### config.mk
export PLATFORM = ihp-sg13g2
export DESIGN_NAME = pfd_tdc_5bit_flat
export DESIGN_NICKNAME = d
export VERILOG_FILES = /design/src/rtl/adpll_pkg.sv /design/src/rtl/pfd_tdc_5bit_if.sv /design/src/rtl/sync_edge_det.sv /design/src/rtl/pfd_tdc_5bit.sv /design/src/flat_wrapper.sv
export SDC_FILE = /design/constraint.sdc
export NUM_CORES = 1
export LEC_CHECK = 0
export BUFFER_PORTS_ARGS = -buffer_cell sg13g2_buf_2
export CAP_MARGIN = 20
export CORE_ASPECT_RATIO = 1.2
export CORE_MARGIN = 25
export CORE_UTILIZATION = 30
export DETAILED_ROUTE_END_ITERATION = 7
export PLACE_DENSITY = 0.59
export SLEW_MARGIN = 20
export SYNTH_ARGS = -nofsm -noshare
export SYNTH_HDL_FRONTEND = slang
export SYNTH_SLANG_ARGS = --single-unit
### constraint.sdc
create_clock -name clk -period 1.5 [get_ports clk]
set_input_delay 0.225 -clock clk [delete_from_list [all_inputs] [get_ports clk]]
set_output_delay 0.225 -clock clk [all_outputs]
set_load 0.01 [all_outputs]
### src/rtl/adpll_pkg.sv
// Shared ADPLL definitions: the PFD state encoding, default counter width,
// and the phase-error sign convention used by the PFD, DCO and loop filter.
package adpll_pkg;

    localparam int unsigned CNT_W   = 5;
    localparam int unsigned ERR_MAX = 31;

    // err_sign = 1 means the DCO edge came first and the DCO must slow down.
    localparam logic SIGN_DCO_LEADS = 1'b1;
    localparam logic SIGN_DCO_LAGS  = 1'b0;

    typedef enum logic [1:0] {
        IDLE     = 2'd0,
        WAIT_DCO = 2'd1,
        WAIT_REF = 2'd2
    } pfd_state_e;

endpackage

### src/rtl/pfd_tdc_5bit_if.sv
// Phase-error result bus from the PFD/TDC to the loop filter.
//   err_sign  : 1 = DCO leads, 0 = reference leads or simultaneous
//   err_mag   : clk cycles between leading and trailing edge (saturating)
//   err_valid : one-cycle strobe marking a new err_sign/err_mag
//   lock      : lock indicator (only when PFD_LOCK_DETECT_EN is defined)
// master = PFD (driver), slave = loop filter (consumer).
interface pfd_tdc_5bit_if #(
    parameter int unsigned CNT_W = 5
);
    logic             err_sign;
    logic [CNT_W-1:0] err_mag;
    logic             err_valid;
`ifdef PFD_LOCK_DETECT_EN
    logic             lock;
`endif

    modport master (
        output err_sign,
        output err_mag,
        output err_valid
`ifdef PFD_LOCK_DETECT_EN
        ,
        output lock
`endif
    );

    modport slave (
        input err_sign,
        input err_mag,
        input err_valid
`ifdef PFD_LOCK_DETECT_EN
        ,
        input lock
`endif
    );

endinterface

### src/rtl/sync_edge_det.sv
// SYNC_STAGES-deep synchronizer followed by a rising-edge detector.
//   clk, rst_n : system clock, async active-low reset
//   d_in       : asynchronous input
//   rise_c     : combinational, high for one cycle when the synchronized
//                input is 1 and was 0 on the previous cycle
// SYNC_STAGES must be at least 2.
module sync_edge_det #(
    parameter int unsigned SYNC_STAGES = 2
) (
    input  logic clk,
    input  logic rst_n,
    input  logic d_in,
    output logic rise_c
);

    logic [SYNC_STAGES-1:0] sync_q;
    logic                   last_q;

    // Shift chain plus one flop of history on the last stage.
    always_ff @(posedge clk or negedge rst_n) begin
        if (!rst_n) begin
            sync_q <= '0;
            last_q <= 1'b0;
        end else begin
            sync_q <= {sync_q[SYNC_STAGES-2:0], d_in};
            last_q <= sync_q[SYNC_STAGES-1];
        end
    end

    assign rise_c = sync_q[SYNC_STAGES-1] & ~last_q;

endmodule

### src/rtl/pfd_tdc_5bit.sv
// Digital phase/frequency detector and time-to-digital converter.
// Measures the clk-cycle distance between rising edges of ref_in and dco_in
// and reports it as a sign-magnitude error with a one-cycle valid strobe.
//   clk, rst_n : system clock, async active-low reset
//   enable     : measurement enable; low returns the FSM to IDLE
//   ref_in     : reference clock (asynchronous)
//   dco_in     : DCO output (asynchronous)
//   bus        : result bus (err_sign, err_mag, err_valid[, lock])
// Optional macro PFD_LOCK_DETECT_EN adds the lock detector and lock output.
module pfd_tdc_5bit #(
    parameter int unsigned SYNC_STAGES = 2,
    parameter int unsigned CNT_W       = 5
`ifdef PFD_LOCK_DETECT_EN
    ,
    parameter int unsigned LOCK_TOL    = 1,
    parameter int unsigned LOCK_CNT    = 8
`endif
) (
    input  logic           clk,
    input  logic           rst_n,
    input  logic           enable,
    input  logic           ref_in,
    input  logic           dco_in,
    pfd_tdc_5bit_if.master bus
);

    import adpll_pkg::*;

    localparam logic [CNT_W-1:0] CNT_MAX = '1;

    logic             ref_rise_c;
    logic             dco_rise_c;
    pfd_state_e       state_q, state_d;
    logic [CNT_W-1:0] cnt_q, cnt_d;
    logic             res_c;
    logic             res_sign_c;
    logic [CNT_W-1:0] res_mag_c;
    logic [CNT_W-1:0] cnt_inc_c;
    logic             err_sign_q;
    logic [CNT_W-1:0] err_mag_q;
    logic             err_valid_q;

    sync_edge_det #(.SYNC_STAGES(SYNC_STAGES)) u_ref_det (
        .clk    (clk),
        .rst_n  (rst_n),
        .d_in   (ref_in),
        .rise_c (ref_rise_c)
    );

    sync_edge_det #(.SYNC_STAGES(SYNC_STAGES)) u_dco_det (
        .clk    (clk),
        .rst_n  (rst_n),
        .d_in   (dco_in),
        .rise_c (dco_rise_c)
    );

    // Saturating count-plus-one: also the magnitude when the partner arrives.
    assign cnt_inc_c = (cnt_q == CNT_MAX) ? CNT_MAX : cnt_q + CNT_W'(1);

    // State and counter registers.
    always_ff @(posedge clk or negedge rst_n) begin
        if (!rst_n) begin
            state_q <= IDLE;
            cnt_q   <= '0;
        end else begin
            state_q <= state_d;
            cnt_q   <= cnt_d;
        end
    end

    // Next state, counter and result event.
    always_comb begin
        state_d    = state_q;
        cnt_d      = cnt_q;
        res_c      = 1'b0;
        res_sign_c = SIGN_DCO_LAGS;
        res_mag_c  = '0;
        if (!enable) begin
            state_d = IDLE;
            cnt_d   = '0;
        end else begin
            case (state_q)
                IDLE: begin
                    cnt_d = '0;
                    if (ref_rise_c && dco_rise_c) begin
                        res_c = 1'b1;
                    end else if (ref_rise_c) begin
                        state_d = WAIT_DCO;
                    end else if (dco_rise_c) begin
                        state_d = WAIT_REF;
                    end
                end
                WAIT_DCO: begin
                    // Partner wins over a recurring leader in the same cycle.
                    if (dco_rise_c) begin
                        res_c     = 1'b1;
                        res_mag_c = cnt_inc_c;
                        state_d   = IDLE;
                        cnt_d     = '0;
                    end else if (ref_rise_c) begin
                        cnt_d = '0;
                    end else if (cnt_q == CNT_MAX) begin
                        res_c     = 1'b1;
                        res_mag_c = CNT_MAX;
                        state_d   = IDLE;
                        cnt_d     = '0;
                    end else begin
                        cnt_d = cnt_inc_c;
                    end
                end
                WAIT_REF: begin
                    res_sign_c = SIGN_DCO_LEADS;
                    if (ref_rise_c) begin
                        res_c     = 1'b1;
                        res_mag_c = cnt_inc_c;
                        state_d   = IDLE;
                        cnt_d     = '0;
                    end else if (dco_rise_c) begin
                        cnt_d = '0;
                    end else if (cnt_q == CNT_MAX) begin
                        res_c     = 1'b1;
                        res_mag_c = CNT_MAX;
                        state_d   = IDLE;
                        cnt_d     = '0;
                    end else begin
                        cnt_d = cnt_inc_c;
                    end
                end
                default: begin
                    state_d = IDLE;
                    cnt_d   = '0;
                end
            endcase
        end
    end

    // Result registers: hold between results, strobe for one cycle.
    always_ff @(posedge clk or negedge rst_n) begin
        if (!rst_n) begin
            err_sign_q  <= 1'b0;
            err_mag_q   <= '0;
            err_valid_q <= 1'b0;
        end else begin
            err_valid_q <= res_c;
            if (res_c) begin
                err_sign_q <= res_sign_c;
                err_mag_q  <= res_mag_c;
            end
        end
    end

    assign bus.err_sign  = err_sign_q;
    assign bus.err_mag   = err_mag_q;
    assign bus.err_valid = err_valid_q;

`ifdef PFD_LOCK_DETECT_EN
    localparam int unsigned LCW = $clog2(LOCK_CNT + 1);

    logic [LCW-1:0] lock_cnt_q, lock_cnt_d;
    logic           lock_q, lock_d;

    // Lock decision is taken from the result event so it changes on the
    // same cycle as the corresponding err_valid.
    always_comb begin
        lock_cnt_d = lock_cnt_q;
        lock_d     = lock_q;
        if (!enable) begin
            lock_cnt_d = '0;
            lock_d     = 1'b0;
        end else if (res_c) begin
            if (res_mag_c <= CNT_W'(LOCK_TOL)) begin
                if (lock_cnt_q != LCW'(LOCK_CNT)) begin
                    lock_cnt_d = lock_cnt_q + LCW'(1);
                end
                lock_d = (lock_cnt_d == LCW'(LOCK_CNT));
            end else begin
                lock_cnt_d = '0;
                lock_d     = 1'b0;
            end
        end
    end

    // Lock registers.
    always_ff @(posedge clk or negedge rst_n) begin
        if (!rst_n) begin
            lock_cnt_q <= '0;
            lock_q     <= 1'b0;
        end else begin
            lock_cnt_q <= lock_cnt_d;
            lock_q     <= lock_d;
        end
    end

    assign bus.lock = lock_q;
`endif

endmodule

### src/flat_wrapper.sv
// flat-port wrapper written by rule: the top's interface ports become plain ports
module pfd_tdc_5bit_flat import adpll_pkg::*;
#(
    parameter int unsigned SYNC_STAGES = 2,
    parameter int unsigned CNT_W       = 5

)
  (clk, rst_n, enable, ref_in, dco_in, bus_err_sign, bus_err_mag, bus_err_valid);
  pfd_tdc_5bit_if #(.CNT_W(CNT_W)) bus_i ();
  input  logic clk;
  input  logic rst_n;
  input  logic enable;
  input  logic ref_in;
  input  logic dco_in;
  output wire logic [$bits(bus_i.err_sign)-1:0] bus_err_sign;
  output wire logic [$bits(bus_i.err_mag)-1:0] bus_err_mag;
  output wire logic [$bits(bus_i.err_valid)-1:0] bus_err_valid;
  assign bus_err_sign = bus_i.err_sign;
  assign bus_err_mag = bus_i.err_mag;
  assign bus_err_valid = bus_i.err_valid;
  pfd_tdc_5bit #(.SYNC_STAGES(SYNC_STAGES), .CNT_W(CNT_W)) u_core (.clk(clk), .rst_n(rst_n), .enable(enable), .ref_in(ref_in), .dco_in(dco_in), .bus(bus_i));
endmodule
; After elaboration in Yosys (flattened, before gate mapping)
; Index checks and enable logic that the tools add are counted.
[op_classes]
add_sub_neg = 1
n_eq_ne = 7
n_mux = 35
bitwise = 4
reduce_logical = 3
[op_table]
columns = op, count
row1 = $mux 5, 13
row2 = $pmux 5 s2, 2
row3 = $mux 2, 9
row4 = $mux 1, 9
row5 = $pmux 2 s3, 1
row6 = $add 5x1->5 const B, 1
row7 = $eq 5x5->1 const B, 1
row8 = $ne 4x2->1 const B, 1
row9 = $ne 4x3->1 const B, 1
row10 = $ne 4x4->1 const B, 1
row11 = $reduce_and 4->1, 1
row12 = $ne 3x3->1 const B, 1
row13 = $pmux 1 s3, 1
row14 = $and 1x1->1, 2
row15 = $eq 2x1->1 const B, 1
row16 = $eq 2x2->1 const B, 1
row17 = $logic_not 2->1, 1
row18 = $not 1->1, 2
row19 = $logic_and 1x1->1, 1
[word_totals]
reg_bits = 20
output_inout_bits = 7

; Depth between registers and ports, before layout
; Gate-level depths: netlist of the first run.
[depth]
ltp_word = 7
ltp_mapped = 5
ltp_nobuf = 5

; Modules after synthesis
; From an unflattened synthesis of the first run, not the netlist that was laid out.
[hier_totals]
hier_cells = 74
hier_area_um2 = 1527.7
[modules_own_cells]
columns = mod, instances, cells_each, area_per_inst_um2
row1 = pfd_tdc_5bit, 1, 66, 1208.4
row2 = sync_edge_det, 2, 4, 159.7

; Worst setup path after synthesis of the first run
; No wires, ideal clock.
[synth_path]
path_type = register -> register
from = reg u_core.cnt_q[0]
to = reg u_core.err_mag_q[0] (netlist: u_core.bus.err_mag[0])
setup_ns = 0.122
arrival_time_ns = 1.096
setup_slack_ns = 0.282
path_stages_with_launch = 6
n_path_buf = 0
cell_sequence = dfrbpq_1 > nand3_1 > nor3_2 > o21ai_1 > o21ai_1 > mux2_1
[synth_between]
elab_chain_cells = 6
word_cells_on_any_way = 17
classes_between = add/sub (1) / eq/ne (1) / mux (15)
[synth_rtl]
columns = element, line_no
row1 = "start, declared", pfd_tdc_5bit.sv:34  ; logic [CNT_W-1:0] cnt_q, cnt_d;
row2 = "start signal, assigned", pfd_tdc_5bit.sv:67  ; cnt_q <= cnt_d;
row3 = branches (longest 6 deep; another with $add 5x1->5), -
row4 = "end signal, assigned", pfd_tdc_5bit.sv:147  ; err_mag_q <= res_mag_c;
row5 = "end, declared", pfd_tdc_5bit.sv:40  ; logic [CNT_W-1:0] err_mag_q;
; Several ways; the timed one is not identified.
; A chain may end at the register's enable or synchronous reset.

; Worst setup path after layout of the first run
[layout_path]
from = reg u_core.cnt_q[0]
to = reg u_core.err_mag_q[4] (netlist: u_core.bus.err_mag[4])
; Same word-level chain as after synthesis.

==> run metrics, run 1 <==
Clock Power Share 0.216; leading cell type in the layout, fill and taps excluded sg13g2_dfrbpq_1; GP Congestion 0.464; Min-Delay Path Class in2reg; number of nets in the final layout just over 100; area of all sequential standard cells ~980 sq um; antenna diode count 0; Net Switching 0.000145 W; Global Route Usage Sum 0.0222; die footprint 14800 sq um; share of post-route cells with drive strength above 1 0.198; Placement Cell Area 1670 sq um; cell leakage power 206 nW; Netlist Area Pre-Place 1540 sq um; Syn Inst Count between 70 and 80; worst slew pin tran between 400 and 500 ps; outcome completed; count of distinct cell types in the synthesized netlist 19; register area share after synthesis 0.635; initial core utilization 0.315; first-pass GRT wire length around 3.5 mm; worst skew pair latency around 180 ps; count of routing violations after the opening detailed-route iteration 38; number of antenna violations at the first check in global routing 0; buffers inserted during post-CTS setup optimization 0; via count of the first global-routing pass 597; Top Ports 12; mean routed wirelength per cell about 22 um; Final Cycle Share 0.825; max-fanout violation count 0; count of endpoints failing hold in the final timing report 0; CTS H-Tree Depth 2; peak clock frequency supported by timing a little over 800 MHz; share of the core filled with cells 0.356; post-route design area 1740 sq um; clock net sink count 20; Yosys Warn Count 1; most used cell along the critical path sg13g2_o21ai_1; Layout Area Growth over Synthesis 13.1%; flop and latch count out of synthesis 20; clock slew at the register clock pins of the worst setup and hold paths 40 ps; drt total wl between 2 and 2.5 mm; maximum number of pins on one net before global-route repair 9; Critical Path AT 1310 ps; TritonCTS clock tree built; Cell Int Power ~0.0009 W; setup repair after global routing missed its margin false; worst slew margin relative to its limit 0.828; Max Fanout on Critical Path 5; total power draw around 0.0010 W; maximum number of buffers from clock root to sink 2; worst-case reg-to-reg path depth 6; die width roughly 120 um; worst-path cell with the longest stage delay sg13g2_dfrbpq_1; Gate power share 0.058; post-detailed-placement half-perimeter wirelength 1.74 mm; flop-to-flop setup slack 260 ps; core area 4900 sq um; Data required, critical path 1570 ps; number of pins exceeding their max-slew limit in the final report 0; total setup violations reported at the end of the flow 0; Vert. Die Dim about 130 um; CTS Hold Buffers Added 0; post-cts resize count 0; DR vias approximately 570; hold slack 126 ps; Power Density about 600 nW/um^2; Maximum Capacitance Violations 0; average cell area after synthesis 20.3 sq um; Reg power frac 0.726; aggregate global routing overflow 0; worst hold path cell count 1; DRC Markers 0; Filler Cell Count 308; commonest cells after routing, fill and taps aside 20 x sg13g2_dfrbpq_1, 11 x sg13g2_buf_2, 8 x sg13g2_nor2_1; num tapcells 0; shortest clock period the worst path allows after layout 1240 ps; critical path startpoint category flip-flop; VDD IR max 7240 uV; worst clock skew between 1 and 1.5 ps; crit path capture type flip-flop; CTS root buf sg13g2_buf_4; setup TNS 0 ps; Top Family by Delay on Critical Path compound AO/OA/AOI/OAI gates; DRT Pass-1 Iters 4; worst path buffer plus inverter count 1; number of logic stages on the critical path including buffering 6; multi-input gate area in the final layout 552 sq um; site row count 20; number of nets with antenna violations after routing 0; slowest cell delay on critical path about 230 ps; port bufs 11; critical path, cell by cell nand3_1 > buf_1 > nor3_1 > o21ai_1 > o21ai_1 > mux2_1; number of nets in the synthesized netlist 81; switch share 0.138; Synth Flop Type sg13g2_dfrbpq_1; Setup CP Type reg2reg; Avg Vias per Cell 5.97; TritonCTS Buffers 5
==> registers in the layout, indices dropped and copies added (netlist names), 2 cells and up <==
name,flops
u_core.state_q,2
u_core.u_ref_det.sync_q,2
u_core.bus.err_mag,5
u_core.cnt_q,5
u_core.u_dco_det.sync_q,2
==> logic make-up (layout without fill, tap and decap cells) <==
family / Yosys count / after routing / share of synthesized area
compound gates: 9 / 9 / 0.0529
simple gates: 35 / 35 / 0.199
flops: 20 / 20 / 0.635
buf+inv: 2 / 22 / 0.00706
mux: 5 / 5 / 0.0588
xor+xnor: 5 / 5 / 0.0471
==> cell usage after synthesis (all sizes together), types with 3 or more instances <==
cell type,n,area share
a21oi,3,0.018
nand2b,4,0.024
nand2,7,0.033
o21ai,6,0.035
nor2b,7,0.044
dfrbpq,20,0.64
mux2,5,0.059
nor3,3,0.022
xor2,3,0.028
nor2,8,0.038
==> path summary, 6_finish.rpt <==
kind	startpoint	endpoint
setup reg to reg	u_core.cnt_q[0]	u_core.bus.err_mag[4]
hold reg to reg	u_core.u_dco_det.sync_q[0]	u_core.u_dco_det.sync_q[1]
setup / recovery	u_core.cnt_q[0]	u_core.bus.err_mag[4]
max in group asynchronous	rst_n	u_core.bus.err_mag[0]
min in group asynchronous	rst_n	u_core.u_ref_det.sync_q[0]
hold / removal	dco_in	u_core.u_dco_det.sync_q[0]
==> per-stage QoR <==
stage / setup slack (ps) / cells
floorplan: 282 / 76
global placement: 313 / 91
detailed placement: 266 / 91
CTS: 264 / 96
global route: 164 / 96
finish: 262 / 96
==> per-layer routing <==
layer | GRT usage | part of all wire | vias up | wire length (um)
Metal2 | 0.0526 | 0.52 | 255 | 1100
Metal3 | 0.0380 | 0.47 | 8 | 985
Metal4 | 0 | 0.014 | 0 | 30
Metal1 | - | - | 310 | -
Metal5 | 0 | 0 | - | 0
==> power groups by stage <==
stage / logic (W) / clock network, W / registers, W
3_5_place_dp: 0.0000625 / 0 / 0.000769
6_report: 0.0000610 / 0.000226 / 0.000761
2_1_floorplan: 0.0000285 / 0 / 0.000770
4_1_cts: 0.0000627 / 0.000235 / 0.000761
3_3_place_gp: 0.0000630 / 0 / 0.000768
5_1_grt: 0.0000677 / 0.000251 / 0.000763
==> final cells by class <==
class	count	area share
repair buffers	15	0.0739
inverters	2	0.00624
clock buffers	5	0.0416
multi-input cells	54	0.316
flip-flops and latches	20	0.562
Note: power is estimated with default switching activity, not from simulation.
==> run 2: changes to the inputs <==
==> constraint.sdc (replaced) <==
create_clock -name clk -period 1.3 [get_ports clk]
set_input_delay 0.195 -clock clk [delete_from_list [all_inputs] [get_ports clk]]
set_output_delay 0.195 -clock clk [all_outputs]
set_load 0.01 [all_outputs]
==> run 2 against run 1 <==
Effect of this change: sequential power rose by 15%; flip-flop and latch count stayed put; non-clock buffer count grew 2; sequential share of layout area down 0.52 points; critical path type unchanged; die area unchanged; clock power grew 16%; global-route usage shrank 0.082 points; highest routed layer unchanged; via count is 0.52% higher; core utilization grew 0.33 points; largest cell class unchanged; clock-buffer cell count stayed put; combinational power increased by 15%; clock skew about the same.
==> run metrics, run 2 (synthesized netlist as in run 1, its figures left out) <==
initial core utilization 0.315 (unchanged); die width 115 um (unchanged); number of nets in the final layout 105 (+1.9%); port bufs 11 (unchanged); count of routing violations after the opening detailed-route iteration 15 (-61%); number of pins exceeding their max-slew limit in the final report 0 (unchanged); worst hold path cell count 1 (unchanged); Global Route Usage Sum 0.0213 (-0.000823); flop-to-flop setup slack 130 ps (-130 ps); Avg Vias per Cell 5.88 (-1.5%); DR vias 576 (+0.52%); outcome completed; maximum number of buffers from clock root to sink 2 (unchanged); number of antenna violations at the first check in global routing 0 (unchanged); crit path capture type flip-flop; TritonCTS Buffers 5 (unchanged); first-pass GRT wire length 3.36 mm (-3.1%); clock net sink count 20 (unchanged); total setup violations reported at the end of the flow 0 (unchanged); Data required, critical path 1370 ps (-200 ps); share of post-route cells with drive strength above 1 0.204 (+0.00616); number of nets with antenna violations after routing 0 (unchanged); final worst slack 134 ps (-128 ps); commonest cells after routing, fill and taps aside 20 x sg13g2_dfrbpq_1, 12 x sg13g2_buf_2, 8 x sg13g2_nor2_1; setup TNS 0 ps (unchanged); Setup WS pre-CTS 73.4 ps (-193 ps); cell leakage power 202 nW (-2.2%); clock slew at the register clock pins of the worst setup and hold paths 40 ps (about the same); source of the worst register-to-register timing path u_core.cnt_q[0]; max-fanout violation count 0 (unchanged); core area 4900 sq um (unchanged); Vert. Die Dim 129 um (unchanged); post-detailed-placement half-perimeter wirelength 1.63 mm (-6.2%); critical path startpoint category flip-flop; aggregate global routing overflow 0 (unchanged); Maximum Capacitance Violations 0 (unchanged); worst slew margin relative to its limit 0.899 (+0.0714); Min-Delay Path Class in2reg; via count of the first global-routing pass 593 (-0.67%); Max Fanout on Critical Path 5 (unchanged); setup repair after global routing missed its margin false; Setup CP Type reg2reg; maximum number of pins on one net before global-route repair 9 (unchanged); mean routed wirelength per cell 20.7 um (-6.3%); most utilized layer in the global route result Metal2; Metal2 WL 1.00 mm (-9.0%); CTS H-Tree Depth 2 (unchanged); site row count 20 (unchanged); CTS root buf sg13g2_buf_4; Power Density 687 nW/um^2 (+14%); GRT Metal4 Usage 0 (unchanged); leading cell type in the layout, fill and taps excluded sg13g2_dfrbpq_1; GP Congestion 0.463 (-0.32%); worst hold path startpoint ref_in; VDD IR max 4080 uV (-44%); global routing Metal3 resource utilization 0.0380 (unchanged); drt total wl 2.03 mm (-4.3%); worst clock skew 1.39 ps (+0.0723 ps); wire length on Metal3 947 um (-3.9%); total power draw 0.00121 W (+15%); Critical Path AT 1230 ps (-80 ps); DRC Markers 0 (unchanged); Metal4 wirelength from detailed routing 77 um (+160%); Top Ports 12 (unchanged); shortest clock period the worst path allows after layout 1170 ps (-72.0 ps); TritonCTS clock tree built; peak clock frequency supported by timing 857 MHz (+6.2%); Layout Area Growth over Synthesis 14.1%; Metal2 track demand over resource 0.0487 (-0.00390); die footprint 14800 sq um (unchanged); endpoint of the worst-slack reg-to-reg timing path u_core.bus.err_mag[4]; Final Cycle Share 0.897 (+0.0716); num tapcells 0 (unchanged); antenna diode count 0 (unchanged); Worst Hold Path EP u_core.u_ref_det.sync_q[0]; DRT Pass-1 Iters 4 (unchanged); worst-case reg-to-reg path depth 6 (unchanged); worst slew pin tran 253 ps (-179 ps); count of endpoints failing hold in the final timing report 0 (unchanged); worst skew pair latency 180 ps (about the same); startpoint of the worst setup timing path u_core.cnt_q[0]
[run 2: cell count changes in the layout (fill, tap and decap cells not counted)]
cell	previous run	this run
sg13g2_buf_1	4	5
sg13g2_buf_2	11	12
[run 2: worst max path at each step]
| stage | to | slack (ps) | cells past startpoint |
|---|---|---|---|
| after floorplan | u_core.bus.err_mag[0] | 80 | 5 |
| after global placement | u_core.bus.err_mag[4] | 100 | 5 |
| after detailed placement | u_core.bus.err_mag[1] | 70 | 5 |
| after CTS | u_core.bus.err_mag[1] | 60 | 5 |
| after global routing | u_core.bus.err_mag[4] | 40 | 6 |
| final | u_core.bus.err_mag[4] | 130 | 6 |
[run 2: where the power goes]
group	total, W	internal, W	switching, W
combinational	0.0000702	0.0000357	0.0000345
sequential	0.000878	0.000866	0.0000118
clock	0.000262	0.000141	0.000120
[run 2: worst max-delay path, cell delays in order, from the launching register on]
cell             delay [ps]
sg13g2_dfrbpq_1         220
sg13g2_nand3_1          160
sg13g2_nor3_2           110
sg13g2_o21ai_1          100
sg13g2_o21ai_1          150
sg13g2_buf_2            140
sg13g2_mux2_1           160
[run 2: area by class of cell]
| type | count | area [sq um] |
|---|---|---|
| inverter | 2 | 10.9 |
| clock buffer | 5 | 72.6 |
| fill | 318 | 3140 |
| timing repair buffer | 17 | 145 |
| sequential | 20 | 980 |
| multi-input combinational | 54 | 552 |
[run 2: timing repair]
item	CTS	global route
setup buffers	0	1
resized for setup	0	0
hold buffers	0	0
endpoints found under the setup margin	0	5
[run 2: through the flow]
stage	instances	instance area (sq um)	utilization	hold slack, ps
floorplan	76	1540	-	184
global placement	92	1680	0.343	185
detailed placement	92	1680	0.343	184
CTS	97	1750	0.357	91.3
global route	98	1760	0.359	83.0
finish	98	1760	0.359	97.5
[run 2: per-layer routing]
metal,part of all wire,up-vias
Metal4,0.038,0
Metal2,0.49,242
Metal1,-,314
Metal3,0.47,20
Metal5,0,-
